The PDK used here is IHP SG13G2 with a modified .lib file: the timing, capacitance and power values were changed, while the .lef, .gds and wire RC files are unchanged. All results below are for the modified .lib, and differ from what the original PDK gives.

$ cat src/rtl/gbsha_decim_pkg.sv
// Control-state type for the decimator front end.
// Only the state encoding lives here; sizing is derived locally from parameters.
package gbsha_decim_pkg;

  typedef enum logic {
    WARMUP = 1'b0,
    ACCUM  = 1'b1
  } state_e;

endpackage

$ cat src/rtl/gbsha_decim_if.sv
// Sample-in / decimated-out bundle for gbsha_decim.
// The producer side drives samples and out_ready; the decimator drives results.
interface gbsha_decim_if #(
  parameter int BW_IN  = 8,
  parameter int BW_OUT = 8
);
  logic signed [BW_IN-1:0]  y_in;
  logic                     y_valid;
  logic signed [BW_OUT-1:0] out_data;
  logic                     out_valid;
  logic                     out_ready;
  logic                     overrun;

  modport master (
    output y_in, y_valid, out_ready,
    input  out_data, out_valid, overrun
  );

  modport slave (
    input  y_in, y_valid, out_ready,
    output out_data, out_valid, overrun
  );
endinterface

$ cat src/rtl/gbsha_fifo2.sv
// Two-entry shifting FIFO with valid/ready on both sides.
// Entry e0 is always the head; a full FIFO still accepts when it pops.
module gbsha_fifo2 #(
  parameter int W = 8
) (
  input  logic         clk,
  input  logic         reset,
  input  logic         in_valid,
  output logic         in_ready,
  input  logic [W-1:0] in_data,
  output logic         out_valid,
  input  logic         out_ready,
  output logic [W-1:0] out_data
);
  logic [W-1:0] e0_q, e0_d;
  logic [W-1:0] e1_q, e1_d;
  logic [1:0]   cnt_q, cnt_d;
  logic         pop, push;

  assign out_valid = (cnt_q != 2'd0);
  assign out_data  = e0_q;
  assign pop       = out_valid && out_ready;
  assign in_ready  = (cnt_q != 2'd2) || pop;
  assign push      = in_valid && in_ready;

  always_comb begin
    e0_d  = e0_q;
    e1_d  = e1_q;
    cnt_d = cnt_q;
    unique case (cnt_q)
      2'd0: begin
        if (push) begin
          e0_d  = in_data;
          cnt_d = 2'd1;
        end
      end
      2'd1: begin
        if (push && pop) begin
          e0_d = in_data;
        end else if (push) begin
          e1_d  = in_data;
          cnt_d = 2'd2;
        end else if (pop) begin
          cnt_d = 2'd0;
        end
      end
      default: begin
        if (pop) begin
          e0_d = e1_q;
          if (push) e1_d = in_data;
          else      cnt_d = 2'd1;
        end
      end
    endcase
  end

  always_ff @(posedge clk) begin
    if (reset) begin
      e0_q  <= '0;
      e1_q  <= '0;
      cnt_q <= 2'd0;
    end else begin
      e0_q  <= e0_d;
      e1_q  <= e1_d;
      cnt_q <= cnt_d;
    end
  end
endmodule

$ cat src/rtl/gbsha_decim.sv
// Block-average decimator: warm-up, DECIM-sample accumulate, floor-shift,
// saturate, then queue results in a 2-entry FIFO with a sticky overrun.
module gbsha_decim
  import gbsha_decim_pkg::*;
#(
  parameter int N_TAPS = 5,
  parameter int BW_IN  = 8,
  parameter int DECIM  = 4,
  parameter int BW_OUT = 8
) (
  input  logic         clk,
  input  logic         reset,
  gbsha_decim_if.slave bus
);
  localparam int LOG2D = $clog2(DECIM);
  localparam int AW    = BW_IN + LOG2D;
  localparam int WW    = $clog2(N_TAPS + 1);
  localparam int OMAX  = (1 << (BW_OUT - 1)) - 1;
  localparam int OMIN  = -(1 << (BW_OUT - 1));

  state_e                   state_q;
  logic [WW-1:0]            warm_q;
  logic signed [AW-1:0]     acc_q;
  logic [LOG2D-1:0]         ph_q;
  logic                     ovr_q;

  logic                     take, last;
  logic                     push_v, push_rdy;
  logic signed [AW-1:0]     sum, shr;
  logic signed [BW_OUT-1:0] res;
  logic [BW_OUT-1:0]        fifo_data;

  assign take   = (state_q == ACCUM) && bus.y_valid;
  assign last   = (ph_q == LOG2D'(DECIM - 1));
  assign push_v = take && last;
  assign sum    = acc_q + AW'(bus.y_in);
  assign shr    = sum >>> LOG2D;

  // Shift is a floor divide; clamp only matters when BW_OUT < BW_IN.
  always_comb begin
    res = BW_OUT'(shr);
    if (int'(shr) > OMAX)      res = BW_OUT'(OMAX);
    else if (int'(shr) < OMIN) res = BW_OUT'(OMIN);
  end

  always_ff @(posedge clk) begin
    if (reset) begin
      state_q <= WARMUP;
      warm_q  <= '0;
      acc_q   <= '0;
      ph_q    <= '0;
      ovr_q   <= 1'b0;
    end else begin
      unique case (state_q)
        WARMUP: begin
          if (warm_q == WW'(N_TAPS - 1)) state_q <= ACCUM;
          else                           warm_q  <= warm_q + WW'(1);
        end
        ACCUM: begin
          if (take) begin
            if (last) begin
              acc_q <= '0;
              ph_q  <= '0;
            end else begin
              acc_q <= sum;
              ph_q  <= ph_q + LOG2D'(1);
            end
          end
        end
        default: state_q <= WARMUP;
      endcase
      if (push_v && !push_rdy) ovr_q <= 1'b1;
    end
  end

  gbsha_fifo2 #(.W(BW_OUT)) u_fifo (
    .clk       (clk),
    .reset     (reset),
    .in_valid  (push_v),
    .in_ready  (push_rdy),
    .in_data   (res),
    .out_valid (bus.out_valid),
    .out_ready (bus.out_ready),
    .out_data  (fifo_data)
  );

  assign bus.out_data = fifo_data;
  assign bus.overrun  = ovr_q;
endmodule
$ cat src/flat_wrapper.sv
// flat-port wrapper written by rule: the top's interface ports become plain ports
module gbsha_decim_flat import gbsha_decim_pkg::*;
#(
  parameter int N_TAPS = 5,
  parameter int BW_IN  = 8,
  parameter int DECIM  = 4,
  parameter int BW_OUT = 8
)
  (clk, reset, bus_y_in, bus_y_valid, bus_out_ready, bus_out_data, bus_out_valid, bus_overrun);
  gbsha_decim_if #(.BW_IN(BW_IN), .BW_OUT(BW_OUT)) bus_i ();
  input  logic clk;
  input  logic reset;
  input wire logic [$bits(bus_i.y_in)-1:0] bus_y_in;
  input wire logic [$bits(bus_i.y_valid)-1:0] bus_y_valid;
  input wire logic [$bits(bus_i.out_ready)-1:0] bus_out_ready;
  output wire logic [$bits(bus_i.out_data)-1:0] bus_out_data;
  output wire logic [$bits(bus_i.out_valid)-1:0] bus_out_valid;
  output wire logic [$bits(bus_i.overrun)-1:0] bus_overrun;
  assign bus_i.y_in = bus_y_in;
  assign bus_i.y_valid = bus_y_valid;
  assign bus_i.out_ready = bus_out_ready;
  assign bus_out_data = bus_i.out_data;
  assign bus_out_valid = bus_i.out_valid;
  assign bus_overrun = bus_i.overrun;
  gbsha_decim #(.N_TAPS(N_TAPS), .BW_IN(BW_IN), .DECIM(DECIM), .BW_OUT(BW_OUT)) u_core (.clk(clk), .reset(reset), .bus(bus_i));
endmodule
$ cat config.mk
export PLATFORM = ihp-sg13g2
export DESIGN_NAME = gbsha_decim_flat
export DESIGN_NICKNAME = d
export VERILOG_FILES = /design/src/rtl/gbsha_decim_pkg.sv /design/src/rtl/gbsha_decim_if.sv /design/src/rtl/gbsha_fifo2.sv /design/src/rtl/gbsha_decim.sv /design/src/flat_wrapper.sv
export SDC_FILE = /design/constraint.sdc
export NUM_CORES = 1
export LEC_CHECK = 0
export BUFFER_PORTS_ARGS = -buffer_cell sg13g2_buf_2
export CAP_MARGIN = 20
export CORE_ASPECT_RATIO = 1.2
export CORE_UTILIZATION = 60
export CTS_CLUSTER_DIAMETER = 50
export CTS_CLUSTER_SIZE = 7
export DETAILED_ROUTE_END_ITERATION = 7
export LIB_FILES = /design/modified/sg13g2_stdcell_typ_1p20V_25C.lib
export PLACE_DENSITY = 0.79
export RECOVER_POWER = 25
export SLEW_MARGIN = 20
export SYNTH_ARGS = -nofsm -noshare
export SYNTH_HDL_FRONTEND = slang
export SYNTH_HIERARCHICAL = 1
export SYNTH_SLANG_ARGS = --single-unit
$ cat constraint.sdc
create_clock -name clk -period 2.5 [get_ports clk]
set_input_delay 0.25 -clock clk [delete_from_list [all_inputs] [get_ports clk]]
set_output_delay 0.25 -clock clk [all_outputs]
set_load 0.005 [all_outputs]
$ cat ihp-sg13g2_excerpts/config.mk
# Some lines of ihp-sg13g2/config.mk
# The design's config.mk overrides what is set with ?=.
export DONT_USE_CELLS += \
sg13g2_lgcp_1 \
sg13g2_sighold \
sg13g2_slgcp_1 \
sg13g2_dfrbp_2
export IO_PLACER_V ?= Metal2
export IO_PLACER_H ?= Metal3
export CORE_MARGIN ?= 17.5
export PLACE_DENSITY ?= 0.65
export MIN_ROUTING_LAYER    ?= Metal2
export MAX_ROUTING_LAYER    ?= Metal5
$ cat ihp-sg13g2_excerpts/tech.lef
# Some lines of ihp-sg13g2/lef/sg13g2_tech.lef
LAYER Metal1
  TYPE ROUTING ;
  DIRECTION HORIZONTAL ;
  PITCH 0.42 ;
  WIDTH 0.16 ;
END Metal1
LAYER Metal2
  TYPE ROUTING ;
  DIRECTION VERTICAL ;
  PITCH 0.48 ;
  WIDTH 0.20 ;
END Metal2
LAYER Metal3
  TYPE ROUTING ;
  DIRECTION HORIZONTAL ;
  PITCH 0.42 ;
  WIDTH 0.20 ;
END Metal3
LAYER Metal4
  TYPE ROUTING ;
  DIRECTION VERTICAL ;
  PITCH 0.48 ;
  WIDTH 0.20 ;
END Metal4
LAYER Metal5
  TYPE ROUTING ;
  DIRECTION HORIZONTAL ;
  PITCH 0.42 ;
  WIDTH 0.20 ;
END Metal5
# Some lines of ihp-sg13g2/lef/sg13g2_stdcell.lef
SITE CoreSite
  CLASS CORE ;
  SIZE 0.48 BY 3.78 ;
END CoreSite
$ cat ihp-sg13g2_excerpts/setRC.tcl
# Some lines of ihp-sg13g2/setRC.tcl
# Resistance in kohm and capacitance in pF, per um of wire. Final timing uses extracted values instead.
set_layer_rc -layer Metal2 -resistance 2.53519E-03 -capacitance 1.69121E-04
set_layer_rc -layer Metal3 -resistance 1.54329E-03 -capacitance 1.82832E-04
set_layer_rc -layer Metal4 -resistance 6.31424E-04 -capacitance 1.66454E-04
set_layer_rc -layer Metal5 -resistance 6.84051E-04 -capacitance 8.57431E-05
set_wire_rc -signal -resistance 2.07259E-03 -capacitance 1.73072E-04
set_wire_rc -clock -resistance 2.48603E-03 -capacitance 1.44812E-04
$ cat ihp-sg13g2_excerpts/modified/cells.lib
/* modified .lib: these are not the original PDK's values */
/* Excerpt of the modified library that the flow read. Cells: for some kinds of gate, the type with
   the most total area after synthesis of the first run. It also covers part of the worst setup path
   after synthesis of the first run. Some of that path's arcs have their delay table, with only the
   index points near the path's slews and loads. Of an arc's conditions, only those that set its
   delay on the path are kept. The other tables are samples, cut to their first index points.
   Everything else is left out. */
/* /design/modified/sg13g2_stdcell_typ_1p20V_25C.lib (modified) */
library (sg13g2_stdcell_typ_1p20V_25C) {
  delay_model : table_lookup;
  capacitive_load_unit (1,pf);
  leakage_power_unit : "1pW";
  time_unit : "1ns";
  voltage_unit : "1V";
  input_threshold_pct_fall : 50;
  input_threshold_pct_rise : 50;
  nom_voltage : 1.2;
  output_threshold_pct_fall : 50;
  output_threshold_pct_rise : 50;
  slew_lower_threshold_pct_fall : 20;
  slew_lower_threshold_pct_rise : 20;
  slew_upper_threshold_pct_fall : 80;
  slew_upper_threshold_pct_rise : 80;
  power_lut_template (POWER_7x7ds1) {
    variable_1 : input_transition_time;
    variable_2 : total_output_net_capacitance;
  }
  lu_table_template (TIMING_DELAY_7x7ds1) {
    variable_1 : input_net_transition;
    variable_2 : total_output_net_capacitance;
  }
  power_lut_template (passive_POWER_7x1ds1) {
    variable_1 : input_transition_time;
  }
  cell (sg13g2_a21oi_1) {
    area : 9.072;
    cell_leakage_power : 149.965;
    pin (Y) {
      direction : "output";
      function : "!((A1*A2)+B1)";
      max_capacitance : 0.3;
    }
    pin (A1) {
      direction : "input";
      capacitance : 0.00283308;
    }
    pin (A2) {
      direction : "input";
      capacitance : 0.00286652;
    }
    pin (B1) {
      direction : "input";
      capacitance : 0.00270559;
    }
  }
  cell (sg13g2_a22oi_1) {
    area : 10.8486;
    pin (Y) {
      direction : "output";
      function : "!((A1*A2)+(B1*B2))";
      max_capacitance : 0.3;
      timing () {
        related_pin : "A2";
        timing_sense : negative_unate;
        timing_type : combinational;
        when : "(A1 * B1)";
        cell_fall (TIMING_DELAY_7x7ds1) {
          index_1 ("0.0186, 0.0966");
          index_2 ("0.001, 0.0234");
          values ( \
            "0.0716058, 0.212161", \
            "0.116285, 0.267412" \
          );
        }
      }
    }
    pin (A1) {
      direction : "input";
      capacitance : 0.00291739;
    }
    pin (A2) {
      direction : "input";
      capacitance : 0.00290995;
    }
    pin (B1) {
      direction : "input";
      capacitance : 0.0028556;
    }
    pin (B2) {
      direction : "input";
      capacitance : 0.00283447;
    }
  }
  cell (sg13g2_and3_1) {
    area : 12.7008;
    cell_leakage_power : 186.261;
    pin (X) {
      direction : "output";
      function : "(A*B*C)";
      max_capacitance : 0.3;
      timing () {
        related_pin : "A";
        timing_sense : positive_unate;
        timing_type : combinational;
        cell_rise (TIMING_DELAY_7x7ds1) {
          index_1 ("0.0186, 0.0966, 0.174");
          index_2 ("0.001, 0.0234");
          values ( \
            "0.10788, 0.19861", \
            "0.14604, 0.237382", \
            "0.173819, 0.267002" \
          );
        }
      }
    }
    pin (A) {
      direction : "input";
      capacitance : 0.001775;
    }
    pin (B) {
      direction : "input";
      capacitance : 0.00176009;
    }
    pin (C) {
      direction : "input";
      capacitance : 0.00176574;
    }
  }
  cell (sg13g2_buf_1) {
    area : 7.2576;
    cell_leakage_power : 165.475;
    pin (X) {
      direction : "output";
      function : "A";
      max_capacitance : 0.3;
    }
    pin (A) {
      direction : "input";
      capacitance : 0.00181071;
    }
  }
  cell (sg13g2_buf_2) {
    area : 9.072;
    pin (X) {
      direction : "output";
      function : "A";
      max_capacitance : 0.6;
      timing () {
        related_pin : "A";
        timing_sense : positive_unate;
        timing_type : combinational;
        cell_rise (TIMING_DELAY_7x7ds1) {
          index_1 ("0.0186, 0.0966, 0.174");
          index_2 ("0.001, 0.0468");
          values ( \
            "0.0818597, 0.184255", \
            "0.136522, 0.240496", \
            "0.17189, 0.278026" \
          );
        }
      }
    }
    pin (A) {
      direction : "input";
      capacitance : 0.00209541;
    }
  }
  cell (sg13g2_dfrbpq_1) {
    area : 48.9888;
    cell_leakage_power : 357.361;
    pin (Q) {
      direction : "output";
      function : "IQ";
      max_capacitance : 0.3;
      timing () {
        related_pin : "CLK";
        timing_sense : non_unate;
        timing_type : rising_edge;
        cell_rise (TIMING_DELAY_7x7ds1) {
          index_1 ("0.0186, 0.0966, 0.174");
          index_2 ("0.001, 0.0234, 0.039");
          values ( \
            "0.184448, 0.261436, 0.312549", \
            "0.228782, 0.306448, 0.357698", \
            "0.259071, 0.336595, 0.387832" \
          );
        }
      }
    }
    pin (CLK) {
      direction : "input";
      capacitance : 0.00227114;
      internal_power () {
        rise_power (passive_POWER_7x1ds1) {
          index_1 ("0.0186, 0.0966");
          values ( \
            "0.012041, 0.0116199" \
          );
        }
      }
    }
    pin (D) {
      direction : "input";
      capacitance : 0.00116409;
    }
    pin (RESET_B) {
      direction : "input";
      capacitance : 0.00417106;
    }
    ff (IQ,IQN) {
      clear : "RESET_B'";
      clocked_on : "CLK";
      next_state : "D";
    }
  }
  cell (sg13g2_inv_1) {
    area : 5.4432;
    cell_leakage_power : 57.9629;
    pin (Y) {
      direction : "output";
      function : "!(A)";
      max_capacitance : 0.3;
      timing () {
        related_pin : "A";
        timing_sense : negative_unate;
        timing_type : combinational;
        cell_rise (TIMING_DELAY_7x7ds1) {
          index_1 ("0.0186, 0.0966, 0.174");
          index_2 ("0.001, 0.0234");
          values ( \
            "0.0265285, 0.109517", \
            "0.0513851, 0.164319", \
            "0.0638025, 0.207729" \
          );
        }
      }
    }
    pin (A) {
      direction : "input";
      capacitance : 0.00197854;
    }
  }
  cell (sg13g2_mux2_1) {
    area : 18.144;
    cell_leakage_power : 219.242;
    pin (X) {
      direction : "output";
      function : "(!S*A0)+(S*A1)";
      max_capacitance : 0.3;
      timing () {
        related_pin : "A0";
        timing_sense : positive_unate;
        timing_type : combinational;
        cell_fall (TIMING_DELAY_7x7ds1) {
          index_1 ("0.0186, 0.0966");
          index_2 ("0.001, 0.0234");
          values ( \
            "0.100101, 0.176764", \
            "0.132646, 0.210433" \
          );
        }
      }
      internal_power () {
        related_pin : "S";
        rise_power (POWER_7x7ds1) {
          index_1 ("0.0186, 0.0966, 0.174");
          index_2 ("0.001, 0.0234, 0.039");
          values ( \
            "0.0087137, 0.00907908, 0.00910548", \
            "0.00862601, 0.00897286, 0.00902892", \
            "0.00859606, 0.00887494, 0.00893408" \
          );
        }
      }
    }
    pin (A0) {
      direction : "input";
      capacitance : 0.00191858;
    }
    pin (A1) {
      direction : "input";
      capacitance : 0.00199038;
    }
    pin (S) {
      direction : "input";
      capacitance : 0.00348471;
    }
  }
  cell (sg13g2_nand2_1) {
    area : 7.2576;
    cell_leakage_power : 110.494;
    pin (Y) {
      direction : "output";
      function : "!(A*B)";
      max_capacitance : 0.3;
    }
    pin (A) {
      direction : "input";
      capacitance : 0.00291479;
    }
    pin (B) {
      direction : "input";
      capacitance : 0.0030079;
    }
  }
  cell (sg13g2_nand2b_1) {
    area : 9.072;
    pin (Y) {
      direction : "output";
      function : "!(!A_N*B)";
      max_capacitance : 0.3;
      timing () {
        related_pin : "B";
        timing_sense : negative_unate;
        timing_type : combinational;
        cell_rise (TIMING_DELAY_7x7ds1) {
          index_1 ("0.0186, 0.0966, 0.174");
          index_2 ("0.001, 0.0234");
          values ( \
            "0.0266798, 0.0922969", \
            "0.053386, 0.136505", \
            "0.0674967, 0.171849" \
          );
        }
      }
    }
    pin (A_N) {
      direction : "input";
      capacitance : 0.0022646;
    }
    pin (B) {
      direction : "input";
      capacitance : 0.00305562;
    }
  }
  cell (sg13g2_nor2b_1) {
    area : 9.072;
    cell_leakage_power : 117.232;
    pin (Y) {
      direction : "output";
      function : "!(A+!B_N)";
      max_capacitance : 0.3;
      internal_power () {
        related_pin : "B_N";
        rise_power (POWER_7x7ds1) {
          index_1 ("0.0186, 0.0966");
          index_2 ("0.001, 0.0234");
          values ( \
            "0.00641778, 0.0066638", \
            "0.00627124, 0.00658614" \
          );
        }
      }
    }
    pin (A) {
      direction : "input";
      capacitance : 0.00216338;
    }
    pin (B_N) {
      direction : "input";
      capacitance : 0.00167679;
    }
  }
  cell (sg13g2_nor4_1) {
    area : 10.8864;
    pin (Y) {
      direction : "output";
      function : "!(A+B+C+D)";
      max_capacitance : 0.3;
      timing () {
        related_pin : "D";
        timing_sense : negative_unate;
        timing_type : combinational;
        cell_fall (TIMING_DELAY_7x7ds1) {
          index_1 ("0.174, 0.3294, 0.6408");
          index_2 ("0.001, 0.0234");
          values ( \
            "0.104887, 0.257212", \
            "0.132317, 0.342871", \
            "0.165592, 0.467043" \
          );
        }
      }
    }
    pin (A) {
      direction : "input";
      capacitance : 0.00221019;
    }
    pin (B) {
      direction : "input";
      capacitance : 0.00222222;
    }
    pin (C) {
      direction : "input";
      capacitance : 0.00219952;
    }
    pin (D) {
      direction : "input";
      capacitance : 0.00209612;
    }
  }
  cell (sg13g2_o21ai_1) {
    area : 9.072;
    cell_leakage_power : 183.628;
    pin (Y) {
      direction : "output";
      function : "!((A1+A2)*B1)";
      max_capacitance : 0.3;
      timing () {
        related_pin : "A2";
        timing_sense : negative_unate;
        timing_type : combinational;
        cell_rise (TIMING_DELAY_7x7ds1) {
          index_1 ("0.0186, 0.0966, 0.174");
          index_2 ("0.001, 0.0234, 0.039");
          values ( \
            "0.0953286, 0.352673, 0.52769", \
            "0.143273, 0.410747, 0.586337", \
            "0.176923, 0.467476, 0.64378" \
          );
        }
      }
    }
    pin (A1) {
      direction : "input";
      capacitance : 0.00242752;
    }
    pin (A2) {
      direction : "input";
      capacitance : 0.00240523;
    }
    pin (B1) {
      direction : "input";
      capacitance : 0.00231093;
    }
  }
  cell (sg13g2_or2_1) {
    area : 9.072;
    cell_leakage_power : 96.5118;
    pin (X) {
      direction : "output";
      function : "(A+B)";
      max_capacitance : 0.3;
    }
    pin (A) {
      direction : "input";
      capacitance : 0.00239469;
    }
    pin (B) {
      direction : "input";
      capacitance : 0.00222821;
    }
  }
  cell (sg13g2_or4_1) {
    area : 14.5152;
    pin (X) {
      direction : "output";
      function : "(A+B+C+D)";
      max_capacitance : 0.3;
      timing () {
        related_pin : "A";
        timing_sense : positive_unate;
        timing_type : combinational;
        cell_fall (TIMING_DELAY_7x7ds1) {
          index_1 ("0.0186, 0.0966");
          index_2 ("0.001, 0.0234");
          values ( \
            "0.316752, 0.464596", \
            "0.361267, 0.509075" \
          );
        }
      }
    }
    pin (A) {
      direction : "input";
      capacitance : 0.00251021;
    }
    pin (B) {
      direction : "input";
      capacitance : 0.00242224;
    }
    pin (C) {
      direction : "input";
      capacitance : 0.00239046;
    }
    pin (D) {
      direction : "input";
      capacitance : 0.00231082;
    }
  }
  cell (sg13g2_tiehi) {
    area : 7.2576;
    cell_leakage_power : 46.4529;
    pin (L_HI) {
      direction : "output";
      function : "1";
    }
  }
  cell (sg13g2_xnor2_1) {
    area : 14.5152;
    cell_leakage_power : 235.668;
    pin (Y) {
      direction : "output";
      function : "!(A^B)";
      max_capacitance : 0.3;
    }
    pin (A) {
      direction : "input";
      capacitance : 0.00489096;
    }
    pin (B) {
      direction : "input";
      capacitance : 0.00442683;
    }
  }
  cell (sg13g2_xor2_1) {
    area : 14.5152;
    pin (X) {
      direction : "output";
      function : "(A^B)";
      max_capacitance : 0.3;
      timing () {
        related_pin : "B";
        timing_sense : positive_unate;
        timing_type : combinational;
        when : "!A";
        cell_fall (TIMING_DELAY_7x7ds1) {
          index_1 ("0.0186, 0.0966, 0.174");
          index_2 ("0.001, 0.0234, 0.039");
          values ( \
            "0.0995863, 0.174507, 0.217792", \
            "0.137979, 0.214677, 0.258332", \
            "0.164123, 0.24275, 0.286928" \
          );
        }
      }
    }
    pin (A) {
      direction : "input";
      capacitance : 0.00499838;
    }
    pin (B) {
      direction : "input";
      capacitance : 0.00446798;
    }
  }
}
Results with the modified .lib:
Cells and area after synthesis of the first run, for the excerpt's cell types --
Cells by type:
- dfrbpq_1 | count 35, total area 1714.6 um^2
- mux2_1 | count 20, total area 362.9 um^2
- nor2b_1 | count 31, total area 281.2 um^2
- a21oi_1 | count 23, total area 208.7 um^2
- xnor2_1 | count 12, total area 174.2 um^2
- nand2_1 | count 23, total area 166.9 um^2
- xor2_1 | count 9, total area 130.6 um^2
- nand2b_1 | count 14, total area 127.0 um^2
- buf_1 | count 9, total area 65.3 um^2
- a22oi_1 | count 6, total area 65.1 um^2
- o21ai_1 | count 5, total area 45.4 um^2
- inv_1 | count 8, total area 43.5 um^2
- buf_2 | count 3, total area 27.2 um^2
- or2_1 | count 3, total area 27.2 um^2
- and3_1 | count 2, total area 25.4 um^2
- nor4_1 | count 2, total area 21.8 um^2
- or4_1 | count 1, total area 14.5 um^2
- tiehi | count 2, total area 14.5 um^2
- other types (13) | count 50, total area 529.8 um^2
- all cells | count 258, total area 4045.9 um^2

Worst setup path after synthesis of the first run, arc by arc --
Ideal clock, no wire load.
Launch: kind input-to-reg, arrival at the input port 0.2500 ns
Arc by arc:
- a22oi_1 | timing arc A2 -> Y, transitions rise -> fall, slew at the input 0.0000 ns, load capacitance 0.0044 pF, cell delay 0.0818 ns, arrival at the output 0.3318 ns
- o21ai_1 | timing arc A2 -> Y, transitions fall -> rise, slew at the input 0.0875 ns, load capacitance 0.0021 pF, cell delay 0.1511 ns, arrival at the output 0.4829 ns
- buf_2 | timing arc A -> X, transitions rise -> rise, slew at the input 0.1112 ns, load capacitance 0.0195 pF, cell delay 0.1852 ns, arrival at the output 0.6681 ns
- a21oi_2 | timing arc A1 -> Y, transitions rise -> fall, slew at the input 0.0785 ns, load capacitance 0.0052 pF, cell delay 0.0994 ns, arrival at the output 0.7676 ns
- a221oi_1 | timing arc B1 -> Y, transitions fall -> rise, slew at the input 0.0671 ns, load capacitance 0.0062 pF, cell delay 0.2359 ns, arrival at the output 1.0035 ns
- nor4_1 | timing arc D -> Y, transitions rise -> fall, slew at the input 0.2207 ns, load capacitance 0.0025 pF, cell delay 0.1245 ns, arrival at the output 1.1280 ns
- or4_1 | timing arc A -> X, transitions fall -> fall, slew at the input 0.0927 ns, load capacitance 0.0078 pF, cell delay 0.4043 ns, arrival at the output 1.5322 ns
- xor2_1 | timing arc B -> X, transitions fall -> fall, slew at the input 0.0979 ns, load capacitance 0.0046 pF, cell delay 0.1507 ns, arrival at the output 1.6829 ns
- nand2b_1 | timing arc B -> Y, transitions fall -> rise, slew at the input 0.0748 ns, load capacitance 0.0029 pF, cell delay 0.0526 ns, arrival at the output 1.7355 ns
- a21oi_1 | timing arc A2 -> Y, transitions rise -> fall, slew at the input 0.0386 ns, load capacitance 0.0019 pF, cell delay 0.0814 ns, arrival at the output 1.8169 ns
- mux2_1 | timing arc A0 -> X, transitions fall -> fall, slew at the input 0.0743 ns, load capacitance 0.0012 pF, cell delay 0.1239 ns, arrival at the output 1.9408 ns
At the end point: data arrival time 1.9408 ns, required time 2.3559 ns, slack 0.4151 ns

Results with the modified .lib:
==> out/summary.txt, run 1 <==
Final TNS setup: 0 ns
Startpoint Class: flop
HP Class: input pin to flop
Min Hold Slack: 0.261 ns
TritonCTS clock tree: done
Compound-Gate Fraction of Synth Area: 0.116
pwr/cell area: 265 mW/mm^2
placed instance area: 0.00442 mm^2
clk_skew: 0.00889 ns
hpwl dp: 4670 um
Simple-Gate Fraction of Synth Area: 0.239
length of routed wiring on Metal2: 3560 um
Vias: 1769
tap cells: 0
initial antenna violation count: 0
Rows: 23
normalized max-slew margin: 0.699
total gr overflow: 0
register bit total from synthesis: 35
Metal3 wire length: 2530 um
period utilization: 0.950
first drt pass iteration count: 5
post-layout min period: 2.37 ns
CTS Buffer Depth: 2
Synth-to-Final Area Change: 13.9%
Die ar.: 0.0137 mm^2
IO Count: 22
first-pass GRT wire length: 10400 um
leak pwr: 117 nW
htree depth: 3
Fmax achieved: 421 MHz
final hold vios: 0
antenna cell count: 0
DRT iter0 DRCs: 94
filler cell count: 344
GRT Overall Usage: 0.0672
hold_buf cts: 0
Root Driver: buf_4
total power: 1.22 mW
mux contribution to synthesized area: 0.0897
warnings from Yosys: 5
post-synthesis xor/xnor area fraction: 0.0753
Worst setup EP type: flop
# setup viols final: 0
WP data required: 2.70 ns
Peak VDD IR: 1.10 mV
number of global-route vias before repair: 1859
status: finished, final reports clean
pins over their fanout limit: 0
post-synthesis cell area: 0.00405 mm^2
commonest cells after routing, fill and taps aside: tiehi, dfrbpq_1, nor2b_1, buf_1
CTS Sinks: 35
worst slew pin tran: 0.756 ns
placed cell count: 312
clock transition at the register clock pins on the worst setup and hold paths after CTS: 0.06 ns
Die Y: 125 um
core footprint: 0.00647 mm^2
commonest non-fill, non-tap cell in the layout: tiehi
Final Slew Violations: 0
share of cells above drive strength 1: 0.103
DR DRC count: 0
nets: 338
Routability Congestion: 0.468
Die W: 110 um
clock latency on the worst-skew pair: 0.34 ns
sequential area share after synthesis: 0.424
area of the multi-input gates: 0.00210 mm^2
vias per inst: 5.38
routed length per instance: 18.8 um
pin count of the biggest net entering global routing: 9
Synth cell types: 31
Critical Setup Path Class: flop to flop
register area: 0.00172 mm^2
cell count after synthesis: 258
max-cap violations: 0
Metal4 wire len: 86 um
Post-Syn Area per Cell: 15.7 um^2
crit path max fanout: 5
routed wire length: 6180 um
Critical Path AT: 2.57 ns
post-route cell area: 0.00461 mm^2
total CTS buffers: 9
Final Non-Filler Cells: 329
IO Port Bufs: 21
post-route ant nets: 0
starting density of the core: 0.626
largest family of logic cells by synthesized area: simple AND/OR/NAND/NOR gates
cell usage after synthesis (all sizes together):
library cell	number	area, um^2
nor2b	32	294
nor4	3	43.5
nand2b	14	127
nor3	6	54.4
a21oi	25	238
o21ai	5	45.4
dfrbpq	35	1710
inv	8	43.5
nand2	23	167
a221oi	4	58.1
nand4	1	10.9
xnor2	12	174
and2	2	18.1
buf	16	169
a21o	5	63.5
nor2	23	171
and3	2	25.4
or2	3	27.2
xor2	9	131
or4	1	14.5
a22oi	6	65.1
tiehi	2	14.5
mux2	20	363
and4	1	14.5
final cells by class:
cell class,count,area share
repair buffers,40,0.0685
clock buffers,14,0.0382
tie cells,35,0.0551
flip-flops and latches,35,0.372
inverters,8,0.00945
multi-input cells,197,0.457
registers in the layout, indices dropped and copies added (netlist names):
name and cells:
u_core/acc_q 10, u_core/u_fifo/e1_q 8, u_core/u_fifo/out_data 8, u_core/warm_q 3, u_core/ph_q 2, u_core/u_fifo/cnt_q 2
u_core/bus.overrun 1, u_core/state_q 1
logic make-up after synthesis:
family	after synthesis
multiplexers	20
AO/OA/AOI/OAI	45
AND/OR/NAND/NOR	111
flip-flops	35
buffers and inverters	24
other	2
XOR/XNOR	21
stage by stage:
| stage | setup slack, ns | util |
|---|---|---|
| floorplan | 0.415 | - |
| global placement | 0.0395 | 0.684 |
| detailed placement | -0.0710 | 0.684 |
| CTS | 0.0293 | 0.711 |
| global route | -0.0495 | 0.713 |
| finish | 0.125 | 0.713 |
critical path, cell delays in order, from the launching register on:
cell and delay [ns]:
dfrbpq_2 0.24, a22oi_1 0.13, o21ai_1 0.21, buf_2 0.21
a221oi_1 0.17, nor4_2 0.30, nor2b_1 0.12, or4_1 0.37
xor2_1 0.14, nand2b_1 0.09, a21oi_1 0.14, mux2_1 0.13
repair_timing:
item,CTS,global route
setup buffers,0,3
setup endpoints to repair,0,11
gates resized for setup,0,1
routing by layer:
metal   up-vias  share of wire  track usage
Metal1      991              -            -
Metal2      757           0.58        0.179
Metal3       19           0.41        0.100
Metal4        2          0.014            0
Metal5        -        0.00097            0
power by group:
part	switching [mW]	internal [mW]
logic	0.0498	0.0469
clock network	0.124	0.150
registers	0.00792	0.841
path summary, 6_finish.rpt:
path,startpoint,end,slack [ns],cells past startpoint
max,u_core/acc_q[1]$_SDFFE_PP0P_,u_core/u_fifo/out_data[7]$_SDFFE_PP0P_,0.13,11
min,reset,u_core/u_fifo/out_data[1]$_SDFFE_PP0P_,0.26,3
max reg2reg,u_core/acc_q[1]$_SDFFE_PP0P_,u_core/u_fifo/out_data[7]$_SDFFE_PP0P_,0.13,11
min reg2reg,u_core/bus.overrun$_SDFFE_PP0P_,u_core/bus.overrun$_SDFFE_PP0P_,0.39,2
Note: power is estimated with default switching activity, not from simulation.
==> inputs of run 2 (changes only) <==
==> constraint.sdc (replaced) <==
create_clock -name clk -period 2.5 [get_ports clk]
set_input_delay 0.375 -clock clk [delete_from_list [all_inputs] [get_ports clk]]
set_output_delay 0.375 -clock clk [all_outputs]
set_load 0.005 [all_outputs]
Results with the modified .lib:
==> out/summary.txt, run 2 (synthesis gave the netlist of run 1 again) <==
hold_buf cts: 0 (unchanged)
DR DRC count: 0 (unchanged)
Die W: 110 um (unchanged)
commonest non-fill, non-tap cell in the layout: tiehi
Critical Path AT: 2.59 ns (+0.02 ns)
worst slew pin tran: 0.720 ns (-0.0360 ns)
routed length per instance: 18.3 um (-2.8%)
Die ar.: 0.0137 mm^2 (unchanged)
post-layout min period: 2.39 ns (+0.0119 ns)
WP data required: 2.71 ns (about the same)
max reg flops: 10 (unchanged)
core footprint: 0.00647 mm^2 (unchanged)
Seq pwr share: 0.698 (+0.002)
Psw: 0.178 mW (-2.3%)
hpwl dp: 4570 um (-2.1%)
reg2reg start: u_core/acc_q[1]$_SDFFE_PP0P_
# setup viols final: 0 (unchanged)
Final TNS setup: 0 ns (unchanged)
crit path max fanout: 5 (unchanged)
IO Port Bufs: 21 (unchanged)
clk_skew: 0.0147 ns (+0.00582 ns)
Fmax achieved: 419 MHz (-0.50%)
Gate power share: 0.080 (about the same)
Synth-to-Final Area Change: 15.7%
share of cells above drive strength 1: 0.138 (+0.0348)
starting density of the core: 0.626 (unchanged)
IO Count: 22 (unchanged)
pin count of the biggest net entering global routing: 9 (unchanged)
Int Pwr: 1.04 mW (+0.14%)
RSZ-0062 raised after global routing: true
max-cap violations: 0 (unchanged)
CTS Sinks: 35 (unchanged)
tap cells: 0 (unchanged)
htree depth: 3 (unchanged)
initial antenna violation count: 0 (unchanged)
vias per inst: 5.60 (+4.2%)
first drt pass iteration count: 4 (-1)
Sw Ratio: 0.146 (-0.00309)
status: finished, final reports clean
Rows: 23 (unchanged)
number of global-route vias before repair: 1810 (-2.6%)
GRT Overall Usage: 0.0659 (-0.00128)
pwr/cell area: 260 mW/mm^2 (-1.7%)
final setup margin: 0.113 ns (-0.0119 ns)
total CTS buffers: 9 (unchanged)
clock latency on the worst-skew pair: 0.34 ns (about the same)
clock transition at the register clock pins on the worst setup and hold paths after CTS: 0.07 ns (about the same)
first-pass GRT wire length: 10100 um (-2.2%)
hold_sp: u_core/bus.overrun$_SDFFE_PP0P_
normalized max-slew margin: 0.713 (+0.0143)
leak pwr: 119 nW (+2.0%)
Critical Setup Path Class: flop to flop
period utilization: 0.955 (+0.00474)
final hold vios: 0 (unchanged)
Worst setup EP type: flop
Root Driver: buf_4
Startpoint Class: flop
Peak VDD IR: 2.47 mV (+120%)
routed wire length: 6090 um (-1.6%)
Top reg by flops: u_core/acc_q
total gr overflow: 0 (unchanged)
antenna cell count: 0 (unchanged)
HP Class: flop to flop
Final Slew Violations: 0 (unchanged)
commonest cells after routing, fill and taps aside: tiehi, dfrbpq_1, nor2b_1, buf_2, buf_1
TritonCTS clock tree: done
Die Y: 125 um (unchanged)
dpl ws: -0.0810 ns (-0.00996 ns)
clock share of power: 0.223 (-0.002)
post-route ant nets: 0 (unchanged)
DRT iter0 DRCs: 108 (+15%)
Worst setup startpoint: u_core/acc_q[1]$_SDFFE_PP0P_
CTS Buffer Depth: 2 (unchanged)
Vias: 1865 (+5.4%)
nets: 342 (+1.2%)
pins over their fanout limit: 0 (unchanged)
Routability Congestion: 0.466 (-0.26%)
## run 2: changes by cell type in the layout (fill, tap and decap cells not counted), sizes merged
cell	change
buf	+4
## run 2: layout make-up
cell class	count	area, um^2
inverter	8	43.5
sequential	35	1720
timing repair buffer	44	356
clock buffer	14	176
tie	35	254
fill	319	1790
multi-input combinational	197	2130
## run 2: final timing paths
path | endpoint | slack [ns] | cells after the start
setup reg to reg | u_core/u_fifo/e1_q[5]$_SDFFE_PP0P_ | 0.11 | 10
hold / removal | u_core/bus.overrun$_SDFFE_PP0P_ | 0.39 | 2
setup / recovery | u_core/u_fifo/e1_q[5]$_SDFFE_PP0P_ | 0.11 | 10
hold reg to reg | u_core/bus.overrun$_SDFFE_PP0P_ | 0.39 | 2
## run 2: worst max-delay path: stages, from the launching register on
cell and delay [ns]:
dfrbpq_2 0.24, a22oi_1 0.15, o21ai_1 0.15, buf_2 0.17
a221oi_1 0.29, nor4_2 0.19, o21ai_1 0.34, xnor2_1 0.22
xor2_1 0.20, nor2b_1 0.20, mux2_1 0.12
## run 2: repair_timing
| action | 4_1_cts | 5_1_grt |
|---|---|---|
| setup endpoints to repair | 0 | 8 |
| setup buffers | 0 | 6 |
| gates resized for setup | 0 | 7 |
## run 2: power by group through the flow
| stage | combinational (mW) | clock [mW] | sequential [mW] |
|---|---|---|---|
| 4_1_cts | 0.0933 | 0.282 | 0.849 |
| 3_3_place_gp | 0.0909 | 0 | 0.863 |
| 2_1_floorplan | 0.0719 | 0 | 0.861 |
| 6_report | 0.0969 | 0.271 | 0.850 |
| 3_5_place_dp | 0.0927 | 0 | 0.864 |
| 5_1_grt | 0.110 | 0.303 | 0.850 |
## run 2: per-stage QoR
step                 util  hold WS (ns)  total power, mW  instances  instance area (um^2)
global route        0.723         0.376             1.26        333                  4680
CTS                 0.714         0.366             1.22        328                  4620
floorplan               -         0.348            0.933        291                  4290
detailed placement  0.686         0.378            0.956        314                  4440
finish              0.723         0.389             1.22        333                  4680
global placement    0.686         0.354            0.954        314                  4440
## run 2: routing by layer
layer | global-route usage | wire length, um
Metal4 | 0 | 280
Metal5 | 0 | 20
Metal3 | 0.0933 | 2510
Metal2 | 0.183 | 3280
==> inputs of run 3 (changes only) <==
--- a/config.mk
+++ b/config.mk
@@ -5,6 +5,7 @@
 export SDC_FILE = /design/constraint.sdc
 export NUM_CORES = 1
 export LEC_CHECK = 0
+export ABC_AREA = 1
 export BUFFER_PORTS_ARGS = -buffer_cell sg13g2_buf_2
 export CAP_MARGIN = 20
 export CORE_ASPECT_RATIO = 1.2
Results with the modified .lib:
==> out/summary.txt, run 3 <==
status: finished, final reports clean
Int Pwr: 1.01 mW (-2.7%)
Critical Path AT: 1.93 ns (-0.66 ns)
Seq pwr share: 0.710 (+0.012)
R2R cell count: 21 (+11)
hold_sp: reset
post-route ant nets: 0 (unchanged)
pin count of the biggest net entering global routing: 9 (unchanged)
Post-Syn Area per Cell: 12.8 um^2 (-18%)
reg2reg start: u_core/acc_q[1]$_SDFFE_PP0P_
Fmax achieved: 579 MHz (+38%)
Critical Setup Path Class: flop to flop
CTS resizes: 0 (unchanged)
normalized max-slew margin: 0.881 (+0.168)
max reg flops: 10 (unchanged)
Die ar.: 0.0138 mm^2 (+0.25%)
Peak VDD IR: 2.16 mV (-12%)
HP Class: input pin to flop
final hold vios: 0 (unchanged)
Vias: 1848 (-0.91%)
leading post-synthesis cells by cell area: dfrbpq_1, nand2_1, inv_1
leading area contributor after synthesis: dfrbpq_1
number of global-route vias before repair: 1809 (-0.055%)
share of cells above drive strength 1: 0.145 (+0.00727)
# setup viols final: 0 (unchanged)
clock latency on the worst-skew pair: 0.34 ns (about the same)
CTS Sinks: 35 (unchanged)
worst slew pin tran: 0.299 ns (-0.420 ns)
Worst setup EP type: flop
DR DRC count: 0 (unchanged)
period utilization: 0.690 (-0.264)
Psw: 0.167 mW (-6.0%)
placed instance area: 0.00451 mm^2 (+1.6%)
Synth top cells by count: nand2_1, inv_1, dfrbpq_1
max-cap violations: 0 (unchanged)
total CTS buffers: 9 (unchanged)
DRT iter0 DRCs: 66 (-39%)
initial antenna violation count: 0 (unchanged)
Die Y: 125 um (+0.13%)
first drt pass iteration count: 4 (unchanged)
tap cells: 0 (unchanged)
commonest non-fill, non-tap cell in the layout: nand2_1
cell count after synthesis: 317 (+23%)
CTS Buffer Depth: 2 (unchanged)
routed wire length: 5830 um (-4.2%)
clock transition at the register clock pins on the worst setup and hold paths after CTS: 0.06 ns (about the same)
Gate power share: 0.062 (-0.018)
post-route cell area: 0.00467 mm^2 (-0.19%)
IO Count: 22 (unchanged)
nets: 401 (+17%)
GRT Overall Usage: 0.0645 (-0.00143)
postcts setup bufs: 0 (unchanged)
clk_skew: 0.00700 ns (-0.00772 ns)
leak pwr: 118 nW (-0.73%)
Yosys top cell area share: 0.422 (-0.00154)
pins over their fanout limit: 0 (unchanged)
hold path depth: 2 (unchanged)
filler cell count: 360 (+13%)
IO Port Bufs: 21 (unchanged)
pwr/cell area: 252 mW/mm^2 (-3.0%)
htree depth: 3 (unchanged)
hold_buf cts: 0 (unchanged)
first-pass GRT wire length: 9890 um (-2.4%)
Final TNS setup: 0 ns (unchanged)
Most used DFF post-synth: dfrbpq_1
Startpoint Class: flop
Rows: 23 (unchanged)
Worst setup startpoint: u_core/acc_q[1]$_SDFFE_PP0P_
register bit total from synthesis: 35 (unchanged)
RSZ-0062 raised after global routing: false
starting density of the core: 0.628 (+0.00224)
Final Slew Violations: 0 (unchanged)
Routability Congestion: 0.458 (-1.8%)
Synth cell types: 23 (-26%)
Sw Ratio: 0.142 (-0.00426)
Top reg by flops: u_core/acc_q
WP data required: 2.71 ns (about the same)
length of routed wiring on Metal2: 3600 um (+9.7%)
hpwl dp: 4600 um (+0.50%)
post-layout min period: 1.73 ns (-0.661 ns)
cell with the most instances after synthesis: nand2_1
sequential area share after synthesis: 0.422 (-0.00154)
total gr overflow: 0 (unchanged)
warnings from Yosys: 5 (unchanged)
Metal4 wire len: 53 um (-81%)
core footprint: 0.00647 mm^2 (unchanged)
Metal3 wire length: 2180 um (-13%)
clock share of power: 0.228 (+0.005)
antenna cell count: 0 (unchanged)
crit path max fanout: 3 (-2)
routed length per instance: 14.9 um (-19%)
Root Driver: buf_4
Die W: 110 um (+0.12%)
post-synthesis cell area: 0.00406 mm^2 (+0.36%)
Synth-to-Final Area Change: 15.0%
TritonCTS clock tree: done
commonest cells after routing, fill and taps aside: nand2_1, inv_1, dfrbpq_1, tiehi, nand3_1
vias per inst: 4.71 (-16%)
run 3: cell types whose count changed after synthesis, sizes merged, moves of 8 or more:
cell | before | now
inv | 8 | 77
nand3 | 0 | 34
xnor2 | 12 | 3
nor2b | 32 | 0
mux2 | 20 | 0
buf | 16 | 5
nor2 | 23 | 2
nand2 | 23 | 99
a21oi | 25 | 2
nand3b | 0 | 8
run 3: path summary, 6_finish.rpt:
path	endpoint	slack (ns)
setup / recovery	u_core/u_fifo/out_data[7]$_SDFFE_PP0P_	0.77
hold / removal	u_core/u_fifo/cnt_q[1]$_SDFFE_PP0P_	0.23
setup reg to reg	u_core/u_fifo/out_data[7]$_SDFFE_PP0P_	0.77
hold reg to reg	u_core/ph_q[1]$_SDFFE_PP0P_	0.37
run 3: area by class of cell:
type / count / area [um^2] / share of cell area
clock buffer: 14 / 176 / 0.0377
inverter: 77 / 446 / 0.0956
multi-input combinational: 198 / 1820 / 0.389
sequential: 35 / 1710 / 0.367
tie: 35 / 254 / 0.0544
timing repair buffer: 33 / 261 / 0.0559
run 3: through the flow:
stage               setup slack (ns)  std cells  power [mW]   util  hold WS, ns
finish                         0.774        392        1.18  0.722        0.232
global route                   0.589        392        1.22  0.722        0.213
CTS                            0.773        392        1.19  0.725        0.209
detailed placement             0.567        378       0.922  0.698        0.368
global placement               0.613        378       0.920  0.698        0.362
floorplan                      0.847        350       0.903      -        0.332
run 3: logic make-up after synthesis:
kind of cell / synth area share
compound gates: 0.0514
xor+xnor: 0.0393
buf+inv: 0.126
flops: 0.422
other cells: 0.00357
simple gates: 0.357
run 3: layer usage:
layer   share of wire  track usage  up-vias
Metal1              -            -     1089
Metal2           0.62        0.185      742
Metal3           0.37       0.0861       17
Metal4         0.0091            0        0
Metal5              0            0        -
run 3: power by group through the flow:
stage | combinational, mW | clock (mW) | sequential (mW)
after floorplan | 0.0537 | 0 | 0.850
after global placement | 0.0701 | 0 | 0.850
after detailed placement | 0.0717 | 0 | 0.850
after CTS | 0.0721 | 0.279 | 0.836
after global routing | 0.0834 | 0.301 | 0.835
final | 0.0730 | 0.269 | 0.837
run 3: critical path, cell delays in order, from the launching register on:
cell      delay (ns)
dfrbpq_1        0.26
inv_2           0.05
nand2_2         0.04
nand3_1         0.12
nand2_2         0.06
nand2_2         0.05
nand2_2         0.05
nand2_2         0.05
nand2_2         0.05
nand2_2         0.05
nand2_2         0.05
nand2_2         0.06
nand2_2         0.05
nand4_1         0.13
nand2_1         0.06
nand2_1         0.06
and2_1          0.11
nand2_1         0.05
nand2_1         0.05
nand3b_1        0.10
nand3_1         0.05
inv_1           0.04
